### src/rtl/sm_split_tx_pkg.sv
// Shared types and default geometry for the group-sum beat transmitter.
// Package sm_pkg; the optional gap feature is enabled by SM_SPLIT_TX_GAP_EN.
package sm_pkg;

   localparam int BEATS = 3;
   localparam int LANES = 2;
   localparam int DW    = 4;
   localparam int SW    = 7;
   localparam int CNT_W = $clog2(BEATS);

   typedef enum logic [1:0] {
      IDLE,
      SEND,
      GAP
   } state_e;

   typedef logic [DW-1:0] lane_t;

endpackage

### src/rtl/sm_split_tx_if.sv
// Group input handshake plus beat output bus of the group-sum transmitter.
// master = stream source / scoreboard side, slave = sm_split_tx.
interface sm_split_tx_if
   import sm_pkg::*;
#(
   parameter int BEATS = sm_pkg::BEATS,
   parameter int LANES = sm_pkg::LANES,
   parameter int DW    = sm_pkg::DW,
   parameter int SW    = sm_pkg::SW
);

   logic                        in_valid;
   logic                        in_ready;
   logic [BEATS*LANES*DW-1:0]   in_data;
   logic [3:0]                  gap;
   logic                        o_dval;
   logic [LANES*DW-1:0]         o;
   logic                        o_last;
   logic [SW-1:0]               o_sum;
   logic                        busy;

   modport master (
      output in_valid, in_data, gap,
      input  in_ready, o_dval, o, o_last, o_sum, busy
   );

   modport slave (
      input  in_valid, in_data, gap,
      output in_ready, o_dval, o, o_last, o_sum, busy
   );

endinterface

### src/rtl/sm_split_tx_lane_adder.sv
// Combinational sum of LANES zero-extended lanes, truncated to SW bits.
module sm_lane_adder
   import sm_pkg::*;
#(
   parameter int LANES = sm_pkg::LANES,
   parameter int DW    = sm_pkg::DW,
   parameter int SW    = sm_pkg::SW
) (
   input  logic [LANES*DW-1:0] lanes,
   output logic [SW-1:0]       sum
);

   always_comb begin
      sum = '0;
      for (int unsigned l = 0; l < LANES; l++) begin
         sum = sum + SW'(lanes[l*DW +: DW]);
      end
   end

endmodule

### src/rtl/sm_split_tx.sv
// Serializes one packed group into BEATS dval beats and reports the group sum on the last beat.
// Define SM_SPLIT_TX_GAP_EN to insert `gap` idle cycles after every non-last beat.
module sm_split_tx
   import sm_pkg::*;
#(
   parameter int BEATS = sm_pkg::BEATS,
   parameter int LANES = sm_pkg::LANES,
   parameter int DW    = sm_pkg::DW,
   parameter int SW    = sm_pkg::SW
) (
   input logic          clk,
   input logic          rst,
   sm_split_tx_if.slave bus
);

   localparam int            CW   = (BEATS > 1) ? $clog2(BEATS) : 1;
   localparam int            BW   = LANES * DW;
   localparam logic [CW-1:0] LAST = CW'(BEATS - 1);

   state_e                    state;
   logic [CW-1:0]             beat_cnt;
   logic [BEATS*BW-1:0]       buf_q;
   logic [SW-1:0]             acc;

   logic                      load;
   logic                      at_last;
   logic                      advance;
   logic                      nxt_last;
   logic [CW-1:0]             nxt_idx;
   logic [BW-1:0]             nxt_beat;
   logic [SW-1:0]             acc_base;
   logic [SW-1:0]             part_sum;

`ifdef SM_SPLIT_TX_GAP_EN
   logic [3:0]                gap_cnt;
   logic                      gap_go;
`else
   logic                      unused_gap;
   assign unused_gap = ^bus.gap;
`endif

   // Outputs are registered, so the datapath always prepares the beat to be shown next.
   always_comb begin
      load     = bus.in_valid && bus.in_ready;
      at_last  = (beat_cnt == LAST);
      nxt_idx  = load ? '0 : beat_cnt + CW'(1);
      nxt_beat = load ? bus.in_data[BW-1:0] : buf_q[int'(nxt_idx)*BW +: BW];
      nxt_last = (nxt_idx == LAST);
      acc_base = load ? '0 : acc;
`ifdef SM_SPLIT_TX_GAP_EN
      gap_go   = (state == SEND) && !at_last && (bus.gap != '0);
      advance  = load
               || ((state == SEND) && !at_last && (bus.gap == '0))
               || ((state == GAP) && (gap_cnt == '0));
`else
      advance  = load || ((state == SEND) && !at_last);
`endif
   end

   sm_lane_adder #(
      .LANES (LANES),
      .DW    (DW),
      .SW    (SW)
   ) u_lane_adder (
      .lanes (nxt_beat),
      .sum   (part_sum)
   );

   always_ff @(posedge clk or negedge rst) begin
      if (!rst) begin
         state        <= IDLE;
         beat_cnt     <= '0;
         buf_q        <= '0;
         acc          <= '0;
         bus.in_ready <= 1'b1;
         bus.o_dval   <= 1'b0;
         bus.o        <= '0;
         bus.o_last   <= 1'b0;
         bus.o_sum    <= '0;
         bus.busy     <= 1'b0;
`ifdef SM_SPLIT_TX_GAP_EN
         gap_cnt      <= '0;
`endif
      end else if (advance) begin
         state        <= SEND;
         beat_cnt     <= nxt_idx;
         if (load) begin
            buf_q <= bus.in_data;
         end
         bus.o_dval   <= 1'b1;
         bus.o        <= nxt_beat;
         bus.o_last   <= nxt_last;
         bus.busy     <= 1'b1;
         // Ready while the last beat is on the bus lets the next group follow without a bubble.
         bus.in_ready <= nxt_last;
         if (nxt_last) begin
            bus.o_sum <= acc_base + part_sum;
            acc       <= '0;
         end else begin
            acc       <= acc_base + part_sum;
         end
`ifdef SM_SPLIT_TX_GAP_EN
      end else if (gap_go) begin
         state        <= GAP;
         gap_cnt      <= bus.gap - 4'd1;
         bus.o_dval   <= 1'b0;
         bus.o_last   <= 1'b0;
         bus.in_ready <= 1'b0;
      end else if (state == GAP) begin
         gap_cnt      <= gap_cnt - 4'd1;
`endif
      end else begin
         state        <= IDLE;
         bus.o_dval   <= 1'b0;
         bus.o_last   <= 1'b0;
         bus.in_ready <= 1'b1;
         bus.busy     <= 1'b0;
      end
   end

endmodule

### src/flat_wrapper.sv
// flat-port wrapper written by rule: the top's interface ports become plain ports
module sm_split_tx_flat import sm_pkg::*;
#(
   parameter int BEATS = sm_pkg::BEATS,
   parameter int LANES = sm_pkg::LANES,
   parameter int DW    = sm_pkg::DW,
   parameter int SW    = sm_pkg::SW
)
  (clk, rst, bus_in_valid, bus_in_data, bus_gap, bus_in_ready, bus_o_dval, bus_o, bus_o_last, bus_o_sum, bus_busy);
  sm_split_tx_if #(.BEATS(BEATS), .LANES(LANES), .DW(DW), .SW(SW)) bus_i ();
  input logic clk;
  input logic rst;
  input wire logic [$bits(bus_i.in_valid)-1:0] bus_in_valid;
  input wire logic [$bits(bus_i.in_data)-1:0] bus_in_data;
  input wire logic [$bits(bus_i.gap)-1:0] bus_gap;
  output wire logic [$bits(bus_i.in_ready)-1:0] bus_in_ready;
  output wire logic [$bits(bus_i.o_dval)-1:0] bus_o_dval;
  output wire logic [$bits(bus_i.o)-1:0] bus_o;
  output wire logic [$bits(bus_i.o_last)-1:0] bus_o_last;
  output wire logic [$bits(bus_i.o_sum)-1:0] bus_o_sum;
  output wire logic [$bits(bus_i.busy)-1:0] bus_busy;
  assign bus_i.in_valid = bus_in_valid;
  assign bus_i.in_data = bus_in_data;
  assign bus_i.gap = bus_gap;
  assign bus_in_ready = bus_i.in_ready;
  assign bus_o_dval = bus_i.o_dval;
  assign bus_o = bus_i.o;
  assign bus_o_last = bus_i.o_last;
  assign bus_o_sum = bus_i.o_sum;
  assign bus_busy = bus_i.busy;
  sm_split_tx #(.BEATS(BEATS), .LANES(LANES), .DW(DW), .SW(SW)) u_core (.clk(clk), .rst(rst), .bus(bus_i));
endmodule
### config.mk
export PLATFORM = ihp-sg13g2
export DESIGN_NAME = sm_split_tx_flat
export DESIGN_NICKNAME = d
export VERILOG_FILES = /design/src/rtl/sm_split_tx_pkg.sv /design/src/rtl/sm_split_tx_if.sv /design/src/rtl/sm_split_tx_lane_adder.sv /design/src/rtl/sm_split_tx.sv /design/src/flat_wrapper.sv
export SDC_FILE = /design/constraint.sdc
export NUM_CORES = 1
export LEC_CHECK = 0
export ABC_AREA = 1
export BUFFER_PORTS_ARGS = -buffer_cell sg13g2_buf_2
export CORE_MARGIN = 22
export CORE_UTILIZATION = 25
export CTS_CLUSTER_SIZE = 4
export DETAILED_ROUTE_END_ITERATION = 16
export GPL_ROUTABILITY_DRIVEN = 0
export REMOVE_ABC_BUFFERS = 1
export SYNTH_ARGS = -nofsm -noshare
export SYNTH_HDL_FRONTEND = slang
export SYNTH_SLANG_ARGS = --single-unit
### constraint.sdc
create_clock -name clk -period 1.95 [get_ports clk]
set_clock_uncertainty 0.1 [all_clocks]
set_input_delay 0.195 -clock clk [delete_from_list [all_inputs] [get_ports clk]]
set_output_delay 0.195 -clock clk [all_outputs]
set_load 0.02 [all_outputs]
### ihp-sg13g2_excerpts/config.mk
# From ihp-sg13g2/config.mk (excerpt)
# A value set with ?= is a default, which the design's own settings replace.
export DONT_USE_CELLS += \
sg13g2_lgcp_1 \
sg13g2_sighold \
sg13g2_slgcp_1 \
sg13g2_dfrbp_2
export IO_PLACER_V ?= Metal2
export IO_PLACER_H ?= Metal3
export CORE_MARGIN ?= 17.5
export PLACE_DENSITY ?= 0.65
export MIN_ROUTING_LAYER    ?= Metal2
export MAX_ROUTING_LAYER    ?= Metal5
### ihp-sg13g2_excerpts/tech.lef
# From ihp-sg13g2/lef/sg13g2_tech.lef (excerpt)
LAYER Metal2
  TYPE ROUTING ;
  DIRECTION VERTICAL ;
  PITCH 0.48 ;
  WIDTH 0.20 ;
END Metal2
LAYER Metal3
  TYPE ROUTING ;
  DIRECTION HORIZONTAL ;
  PITCH 0.42 ;
  WIDTH 0.20 ;
END Metal3
LAYER Metal4
  TYPE ROUTING ;
  DIRECTION VERTICAL ;
  PITCH 0.48 ;
  WIDTH 0.20 ;
END Metal4
LAYER Metal5
  TYPE ROUTING ;
  DIRECTION HORIZONTAL ;
  PITCH 0.42 ;
  WIDTH 0.20 ;
END Metal5
# From ihp-sg13g2/lef/sg13g2_stdcell.lef (excerpt)
SITE CoreSite
  CLASS CORE ;
  SIZE 0.48 BY 3.78 ;
END CoreSite
### ihp-sg13g2_excerpts/setRC.tcl
# From ihp-sg13g2/setRC.tcl (excerpt)
# kohm/um and pF/um, for estimates until the routed wires are extracted.
set_layer_rc -layer Metal2 -resistance 2.53519E-03 -capacitance 1.69121E-04
set_layer_rc -layer Metal3 -resistance 1.54329E-03 -capacitance 1.82832E-04
set_layer_rc -layer Metal4 -resistance 6.31424E-04 -capacitance 1.66454E-04
set_layer_rc -layer Metal5 -resistance 6.84051E-04 -capacitance 8.57431E-05
set_wire_rc -signal -resistance 2.07259E-03 -capacitance 1.73072E-04
set_wire_rc -clock -resistance 2.48603E-03 -capacitance 1.44812E-04
### ihp-sg13g2_excerpts/cells.lib
/* Excerpt of the cell library that the flow read, with its values unchanged. Cells: for some kinds
   of gate, the type with the most instances after synthesis. It also covers part of the worst setup
   path after synthesis. Delay tables are given for some arcs of that path, cut to the rows and
   columns near its slews and loads. The other tables are samples, cut to their first index points.
   Everything else is left out. */
/* ihp-sg13g2/lib/sg13g2_stdcell_typ_1p20V_25C.lib */
library (sg13g2_stdcell_typ_1p20V_25C) {
  delay_model : table_lookup;
  capacitive_load_unit (1,pf);
  leakage_power_unit : "1pW";
  time_unit : "1ns";
  voltage_unit : "1V";
  input_threshold_pct_fall : 50;
  input_threshold_pct_rise : 50;
  nom_temperature : 25;
  nom_voltage : 1.2;
  output_threshold_pct_fall : 50;
  output_threshold_pct_rise : 50;
  slew_lower_threshold_pct_fall : 20;
  slew_lower_threshold_pct_rise : 20;
  slew_upper_threshold_pct_fall : 80;
  slew_upper_threshold_pct_rise : 80;
  operating_conditions (sg13g2_stdcell_typ_1p20V_25C) {
    process : 1;
    temperature : 25;
    voltage : 1.2;
  }
  power_lut_template (POWER_7x7ds1) {
    variable_1 : input_transition_time;
    variable_2 : total_output_net_capacitance;
  }
  lu_table_template (TIMING_DELAY_7x7ds1) {
    variable_1 : input_net_transition;
    variable_2 : total_output_net_capacitance;
  }
  power_lut_template (passive_POWER_7x1ds1) {
    variable_1 : input_transition_time;
  }
  cell (sg13g2_a21oi_1) {
    area : 9.072;
    cell_leakage_power : 114.477;
    pin (Y) {
      direction : "output";
      function : "!((A1*A2)+B1)";
      max_capacitance : 0.3;
    }
    pin (A1) {
      direction : "input";
      capacitance : 0.00301392;
    }
    pin (A2) {
      direction : "input";
      capacitance : 0.00304949;
    }
    pin (B1) {
      direction : "input";
      capacitance : 0.00287829;
    }
  }
  cell (sg13g2_a21oi_2) {
    area : 14.5152;
    pin (Y) {
      direction : "output";
      function : "!((A1*A2)+B1)";
      max_capacitance : 0.6;
      timing () {
        related_pin : "A1";
        timing_sense : negative_unate;
        timing_type : combinational;
        cell_fall (TIMING_DELAY_7x7ds1) {
          index_1 ("0.0186, 0.0966");
          index_2 ("0.001, 0.0468");
          values ( \
            "0.0360945, 0.133629", \
            "0.0637239, 0.17566" \
          );
        }
      }
    }
    pin (A1) {
      direction : "input";
      capacitance : 0.00581304;
    }
    pin (A2) {
      direction : "input";
      capacitance : 0.00608028;
    }
    pin (B1) {
      direction : "input";
      capacitance : 0.00564011;
    }
  }
  cell (sg13g2_dfrbpq_1) {
    area : 48.9888;
    cell_leakage_power : 510.516;
    pin (Q) {
      direction : "output";
      function : "IQ";
      max_capacitance : 0.3;
      timing () {
        related_pin : "CLK";
        timing_sense : non_unate;
        timing_type : rising_edge;
        cell_rise (TIMING_DELAY_7x7ds1) {
          index_1 ("0.0186, 0.0966");
          index_2 ("0.001, 0.0234, 0.039");
          values ( \
            "0.156312, 0.221556, 0.264872", \
            "0.193883, 0.259702, 0.303134" \
          );
        }
      }
    }
    pin (CLK) {
      direction : "input";
      capacitance : 0.00276968;
      internal_power () {
        rise_power (passive_POWER_7x1ds1) {
          index_1 ("0.0186, 0.0966");
          values ( \
            "0.0110468, 0.0106605" \
          );
        }
      }
    }
    pin (D) {
      direction : "input";
      capacitance : 0.00141962;
    }
    pin (RESET_B) {
      direction : "input";
      capacitance : 0.00508666;
    }
    ff (IQ,IQN) {
      clear : "RESET_B'";
      clocked_on : "CLK";
      next_state : "D";
    }
  }
  cell (sg13g2_inv_1) {
    area : 5.4432;
    cell_leakage_power : 63.0032;
    pin (Y) {
      direction : "output";
      function : "!(A)";
      max_capacitance : 0.3;
    }
    pin (A) {
      direction : "input";
      capacitance : 0.00286745;
    }
  }
  cell (sg13g2_nand2_1) {
    area : 7.2576;
    cell_leakage_power : 81.2456;
    pin (Y) {
      direction : "output";
      function : "!(A*B)";
      max_capacitance : 0.3;
      timing () {
        related_pin : "A";
        timing_sense : negative_unate;
        timing_type : combinational;
        cell_fall (TIMING_DELAY_7x7ds1) {
          index_1 ("0.0186, 0.0966, 0.174");
          index_2 ("0.001, 0.0234, 0.039");
          values ( \
            "0.0301493, 0.124142, 0.187883", \
            "0.0529312, 0.165599, 0.230177", \
            "0.0657727, 0.201198, 0.27019" \
          );
        }
      }
      internal_power () {
        related_pin : "B";
        rise_power (POWER_7x7ds1) {
          index_1 ("0.0186, 0.0966, 0.174");
          index_2 ("0.001, 0.0234");
          values ( \
            "0.00191815, 0.00206323", \
            "0.00176814, 0.00192937", \
            "0.00188254, 0.00186873" \
          );
        }
      }
    }
    pin (A) {
      direction : "input";
      capacitance : 0.00288593;
    }
    pin (B) {
      direction : "input";
      capacitance : 0.00297812;
    }
  }
  cell (sg13g2_o21ai_1) {
    area : 9.072;
    pin (Y) {
      direction : "output";
      function : "!((A1+A2)*B1)";
      max_capacitance : 0.3;
      timing () {
        related_pin : "A2";
        timing_sense : negative_unate;
        timing_type : combinational;
        cell_rise (TIMING_DELAY_7x7ds1) {
          index_1 ("0.0186, 0.0966");
          index_2 ("0.001, 0.0234");
          values ( \
            "0.0584838, 0.216364", \
            "0.0878974, 0.251992" \
          );
        }
      }
    }
    pin (A1) {
      direction : "input";
      capacitance : 0.00337155;
    }
    pin (A2) {
      direction : "input";
      capacitance : 0.0033406;
    }
    pin (B1) {
      direction : "input";
      capacitance : 0.00320963;
    }
  }
  cell (sg13g2_xnor2_1) {
    area : 14.5152;
    pin (Y) {
      direction : "output";
      function : "!(A^B)";
      max_capacitance : 0.3;
      timing () {
        related_pin : "B";
        timing_sense : non_unate;
        timing_type : combinational;
        cell_rise (TIMING_DELAY_7x7ds1) {
          index_1 ("0.0966, 0.174");
          index_2 ("0.001, 0.0234, 0.039");
          values ( \
            "0.0754391, 0.216223, 0.306536", \
            "0.0931871, 0.250497, 0.341779" \
          );
        }
      }
    }
    pin (A) {
      direction : "input";
      capacitance : 0.00562179;
    }
    pin (B) {
      direction : "input";
      capacitance : 0.00508831;
    }
  }
}
### Yosys cells after proc, flatten, opt, wreduce, memory -nomap -nowiden

Index checks and enable logic that the tools add are counted.
Widths: inputs -> output; s select.

* shift operators: 1
* equal/unequal tests: 3
* multiplexer cells: 8
* $add $sub $neg: 3
* reductions and logical operators: 6

Operators by type and width (count)
* $shiftx 24x6->8: 1
* $mux 7: 2
* $mux 8: 1
* $add 7x5->7: 1
* $add 4x4->5: 1
* $eq 2x2->1 const B: 2
* $mux 1: 4
* $reduce_and 2->1: 2
* $add 2x1->2 const B: 1
* $logic_and 1x1->1: 2
* $mux 2: 1
* $eq 1x1->1 const B: 1
* $logic_not 1->1: 1
* $logic_or 1x1->1: 1

* output and inout port bits: 19
* word-level logic and storage cells: 30
* bits in registers: 52
* input port bits: 31

### Depth between registers and ports, before layout

* word-level depth: 7
* depth in mapped cells: 20
* gate-level depth less buffers: 20

### Hierarchy

A second synthesis with hierarchy kept.

* cell total of the unflattened synthesis: 255
* area, all modules: 4574.1 um^2

Modules (own cells, without submodules)
* sm_split_tx: area each 4352.7 um^2, cells each 232, times used 1, seq. area each 2498.4 um^2
* sm_lane_adder: area each 221.4 um^2, cells each 23, times used 1, seq. area each 0.0 um^2

### Worst setup path before layout

Ideal clock, no wire load.

* path kind: reg-to-reg
* start point: register u_core.beat_cnt[0]
* end point: register u_core.acc[6]
* data required time: 1733 ps
* cell stages (with the launch flop): 15
* setup time: 117 ps
* path slack: 244 ps
* clock period less this slack: 1706 ps
* data arrival time: 1489 ps
* path buffers: 0
* cells stage by stage: dfrbpq_1 xnor2_1 and2_1 o21ai_1 o21ai_1 a21oi_2 nor2_2 a21oi_2 o21ai_1 nand2_1 nand2_2 nand2_1 nand2_1 nand3_1 nand2_1

* cells in the longest elaborated chain, start to end: 7
* elaborated cells on any way between the ends: 12
* those cells by class: add/sub (3); eq/ne (2); shift (1); mux (3); reduce/logical (3)

Ends and longest elaborated chain
* start: declaration: RTL line sm_split_tx.sv:21 `logic [CW-1:0] beat_cnt;`
* start signal: assignment: RTL line sm_split_tx.sv:86 `beat_cnt <= nxt_idx;`
* $add 2x1->2: RTL line sm_split_tx.sv:46 `nxt_idx = load ? '0 : beat_cnt + CW'(1);`
* $mux 2: RTL line sm_split_tx.sv:46
* $shiftx 24x6->8: RTL line sm_split_tx.sv:47 `nxt_beat = load ? bus.in_data[BW-1:0] : buf_q[int'(nxt_idx)*BW +: BW];`
* $mux 8: RTL line sm_split_tx.sv:47
* $add 4x4->5: RTL line sm_split_tx_lane_adder.sv:16 `sum = sum + SW'(lanes[l*DW +: DW]);`
* $add 7x5->7: RTL line sm_split_tx.sv:100 `acc <= acc_base + part_sum;`
* $mux 7: RTL line sm_split_tx.sv:96 `if (nxt_last) begin`
* end signal: assignment: RTL line sm_split_tx.sv:100
* end: declaration: RTL line sm_split_tx.sv:23 `logic [SW-1:0] acc;`

Several ways; a longest one is shown, not always the timed one.
A chain may end at the register's enable or synchronous reset.

### Worst setup path after layout

* start point: register u_core.bus.in_ready (netlist name)
* end point: register u_core.acc[4]

* cells in the longest elaborated chain, start to end: 7
* elaborated cells on any way between the ends: 10
* those cells by class: add/sub (2); eq/ne (1); shift (1); mux (4); reduce/logical (2)

Ends and longest elaborated chain
* $logic_and 1x1->1 (*): RTL line sm_split_tx.sv:44 `load = bus.in_valid && bus.in_ready;`
* $mux 2: RTL line sm_split_tx.sv:46
* $shiftx 24x6->8: RTL line sm_split_tx.sv:47
* $mux 8: RTL line sm_split_tx.sv:47
* $add 4x4->5: RTL line sm_split_tx_lane_adder.sv:16
* $add 7x5->7: RTL line sm_split_tx.sv:100
* $mux 7: RTL line sm_split_tx.sv:96

Mark *: on every way between the ends. The rest lies on a longest branch, timed or not.

### Cells and area after synthesis, for the excerpt's cell types

Cells by type
* nand2_1: count 52, area 377.4 um^2
* dfrbpq_1: count 51, area 2498.4 um^2
* inv_1: count 36, area 196.0 um^2
* a21oi_1: count 30, area 272.2 um^2
* o21ai_1: count 17, area 154.2 um^2
* xnor2_1: count 5, area 72.6 um^2
* a21oi_2: count 2, area 29.0 um^2
* types not in the excerpt (16): count 97, area 996.1 um^2
* total: count 290, area 4595.9 um^2

### Worst setup path after synthesis, arc by arc

Ideal clock, no wire load.

* path kind: reg-to-reg
* launch clock arrival: 0.0000 ns

Arc by arc
* dfrbpq_1: pins CLK->Q, edges rise->rise, input slew 0.0000 ns, output load 0.0264 pF, cell delay 0.2206 ns
* xnor2_1: pins B->Y, edges rise->rise, input slew 0.1149 ns, output load 0.0180 pF, cell delay 0.1898 ns
* and2_1: pins A->X, edges rise->rise, input slew 0.1837 ns, output load 0.0093 pF, cell delay 0.1476 ns
* o21ai_1: pins B1->Y, edges rise->fall, input slew 0.0553 ns, output load 0.0032 pF, cell delay 0.0503 ns
* o21ai_1: pins A2->Y, edges fall->rise, input slew 0.0490 ns, output load 0.0148 pF, cell delay 0.1684 ns
* a21oi_2: pins A2->Y, edges rise->fall, input slew 0.1809 ns, output load 0.0115 pF, cell delay 0.1158 ns
* nor2_2: pins A->Y, edges fall->rise, input slew 0.0707 ns, output load 0.0114 pF, cell delay 0.0883 ns
* a21oi_2: pins A1->Y, edges rise->fall, input slew 0.0727 ns, output load 0.0082 pF, cell delay 0.0722 ns
* o21ai_1: pins A2->Y, edges fall->rise, input slew 0.0523 ns, output load 0.0081 pF, cell delay 0.1224 ns
* nand2_1: pins A->Y, edges rise->fall, input slew 0.1193 ns, output load 0.0055 pF, cell delay 0.0807 ns
* nand2_2: pins A->Y, edges fall->rise, input slew 0.0607 ns, output load 0.0110 pF, cell delay 0.0477 ns
* nand2_1: pins A->Y, edges rise->fall, input slew 0.0415 ns, output load 0.0028 pF, cell delay 0.0450 ns
* nand2_1: pins A->Y, edges fall->rise, input slew 0.0413 ns, output load 0.0058 pF, cell delay 0.0440 ns
* nand3_1: pins A->Y, edges rise->fall, input slew 0.0406 ns, output load 0.0028 pF, cell delay 0.0626 ns
* nand2_1: pins A->Y, edges fall->rise, input slew 0.0554 ns, output load 0.0014 pF, cell delay 0.0340 ns

* data arrival time: 1.4894 ns
* data required time: 1.7330 ns
* path slack: 0.2437 ns

==> qor.txt <==
synth warn: 1
clock transition at the registers of the reported paths: 0.05 ns
PortBufs: 45
cts hold-fix bufs: 0
Worst-Skew Late Latency: 0.23 ns
Post-DP Area: 5260 µm²
Root Buffer: buf_4
CTS Buf Count: 9
most frequent cells in the layout: dfrbpq_1, buf_2, nand2_1, buf_1, inv_1
Die H: 180 µm
number of nets in the layout: 419
WL final: 9.44 mm
Setup crit start kind: flop
Critical Path Most Common Cell: nand2_2
flops & latches, synth: 51
fillers: 1233
Final Slew Violations: 0
Syn Area/Cell: 15.8 µm²
post-DP HPWL: 7.50 mm
share of layout cells above drive strength 1: 0.251
GR Overflow Total: 0
Die Span X: 180 µm
Worst Tran Pin Value: 0.225 ns
minimum clock period: 1.85 ns
worst min path class: in -> reg
RSZ-0062 raised after global routing: yes
CTS Buffer Depth: 2
H-tree depth: 3
ant diodes: 0
Final Hold Fails: 0
global-route wire length before repair: 13.9 mm
GR Util All Layers: 0.0396
Layout area overhead: 22.3%
CP Capture Type: flop
wire per inst: 24.2 µm
First-pass DRT Iterations: 4
number of max-cap violations: 0
vias in the first global route: 2202
Synth area leader: dfrbpq_1
Synth Instances: 290
ANT nets after route: 0
slew margin rel.: 0.910
final cycle utilization of the critical path: 0.947
area of the core: 17900 µm²
IO Pins: 50
die area: 32300 µm²
number of library cell types mapped by synthesis: 23
CP required: 1.95 ns
Critical-path top delay cell: dfrbpq_1
setup_tns: 0 ns
Crit Path Class: reg -> reg
Final setup viols: 0
post-layout instance count excluding filler cells: 391
Post-Syn Area: 4600 µm²
R2R Setup Slk: 0.10 ns
status: finished clean
max-fanout violation count: 0
CP arrival: 1.85 ns
share of the synthesized area in the top cell type: 0.544
fmax: 0.542 GHz
Final Cell Area: 5620 µm²
DR vias/cell: 5.36
top post-synthesis cells by area: dfrbpq_1, nand2_1, a21oi_1, mux2_1, inv_1
largest net degree at the start of global routing: 9
worst-path fanout max: 6
residual DRC count: 0
commonest non-fill, non-tap cell in the layout: dfrbpq_1
TritonCTS clock tree: built
initial antenna violation count: 0
Initial DRC Count: 58
cells along the critical path: inv_2, nand2_2, buf_8, nand2_2, inv_2, nand2b_1, nand3_1, nand2_1, nand2b_1, nand2_2, a21oi_2, nor2_2, a21oi_2, o21ai_1, buf_1, xor2_1, nand2_1, o21ai_1
dpl cells: 365
Starting Density: 0.257
slowest cell delay on critical path: 0.18 ns
CTS sink count: 51
Tap Count: 0
register area share after synthesis: 0.544
Rows: 35
via count: 2095
[state kept, by name (all words and copies together) (netlist names)]
register,flops
u_core.acc,7
u_core.beat_cnt,2
u_core.buf_q,24
u_core.bus.in_ready,1
u_core.bus.o,8
u_core.bus.o_dval,1
u_core.bus.o_last,1
u_core.bus.o_sum,7
[stage by stage]
stage	setup WS, ns	hold WS [ns]	util
after floorplan	0.00388	0.166	-
after global placement	0.0524	0.180	0.294
after detailed placement	0.00545	0.184	0.294
after CTS	0.0388	0.0158	0.302
after global routing	-0.0820	0.00940	0.314
final	0.104	0.0235	0.314
[repair_timing]
action	CTS	global route
endpoints found under the hold margin	0	0
setup buffers	0	12
gates resized for setup	0	26
setup endpoints to repair	0	8
[final timing paths]
kind | endpoint | from | cells past startpoint
min in group asynchronous | u_core.buf_q[9]$_DFFE_PN0P_ | rst | 1
max | u_core.acc[4]$_DFFE_PN0P_ | u_core.bus.in_ready$_DFF_PN1_ | 18
max in group asynchronous | u_core.buf_q[15]$_DFFE_PN0P_ | rst | 3
max reg2reg | u_core.acc[4]$_DFFE_PN0P_ | u_core.bus.in_ready$_DFF_PN1_ | 18
min | u_core.buf_q[23]$_DFFE_PN0P_ | bus_in_data[23] | 3
min reg2reg | u_core.acc[5]$_DFFE_PN0P_ | u_core.acc[5]$_DFFE_PN0P_ | 2
[final cells by class]
type / instances / area [µm²] / share of cell area
inverters: 41 / 236 / 0.0420
clock buffers: 9 / 131 / 0.0232
flip-flops and latches: 51 / 2500 / 0.445
multi-input cells: 190 / 1880 / 0.335
repair buffers: 95 / 844 / 0.150
clock inverters: 5 / 27.2 / 0.00484
[critical path: cells and delay by family (launching register included)]
kind,cells,cell delay [ns]
AOI/OAI and AO/OA,4,0.31
and+or+nand+nor,9,0.69
DFF,1,0.18
buffers and inverters,4,0.28
xor gates and xnor gates,1,0.13
[synthesized netlist by cell type]
cell	count
dfrbpq_1	51
nor2_1	27
nor2b_1	2
buf_2	1
mux2_1	14
and2_1	1
a21o_1	3
nor2_2	3
or2_1	1
buf_1	6
o21ai_1	17
xor2_1	5
nand2b_1	5
nand2_1	52
nand2_2	3
inv_2	4
inv_1	36
a21oi_1	30
nand3_1	20
buf_4	1
inv_4	1
a21oi_2	2
xnor2_1	5
[cells by family (layout without fill, tap and decap cells)]
group           Yosys count  in the layout  share of synthesized area
simple gates            114            114                      0.196
compound gates           52             52                      0.107
flops                    51             51                      0.544
buf+inv                  49            150                     0.0659
mux                      14             14                     0.0553
xor+xnor                 10             10                     0.0316
[routing by layer]
layer   track usage  vias to the layer above  wire [µm]
Metal1            -                     1167          -
Metal4            0                        0        119
Metal2       0.0910                      903       5010
Metal3       0.0697                       25       4310
Metal5            0                        -          0
Power is left out: the tool's default activity adds up to more than one toggle a clock period on the data nets, which glitch-free logic cannot reach.
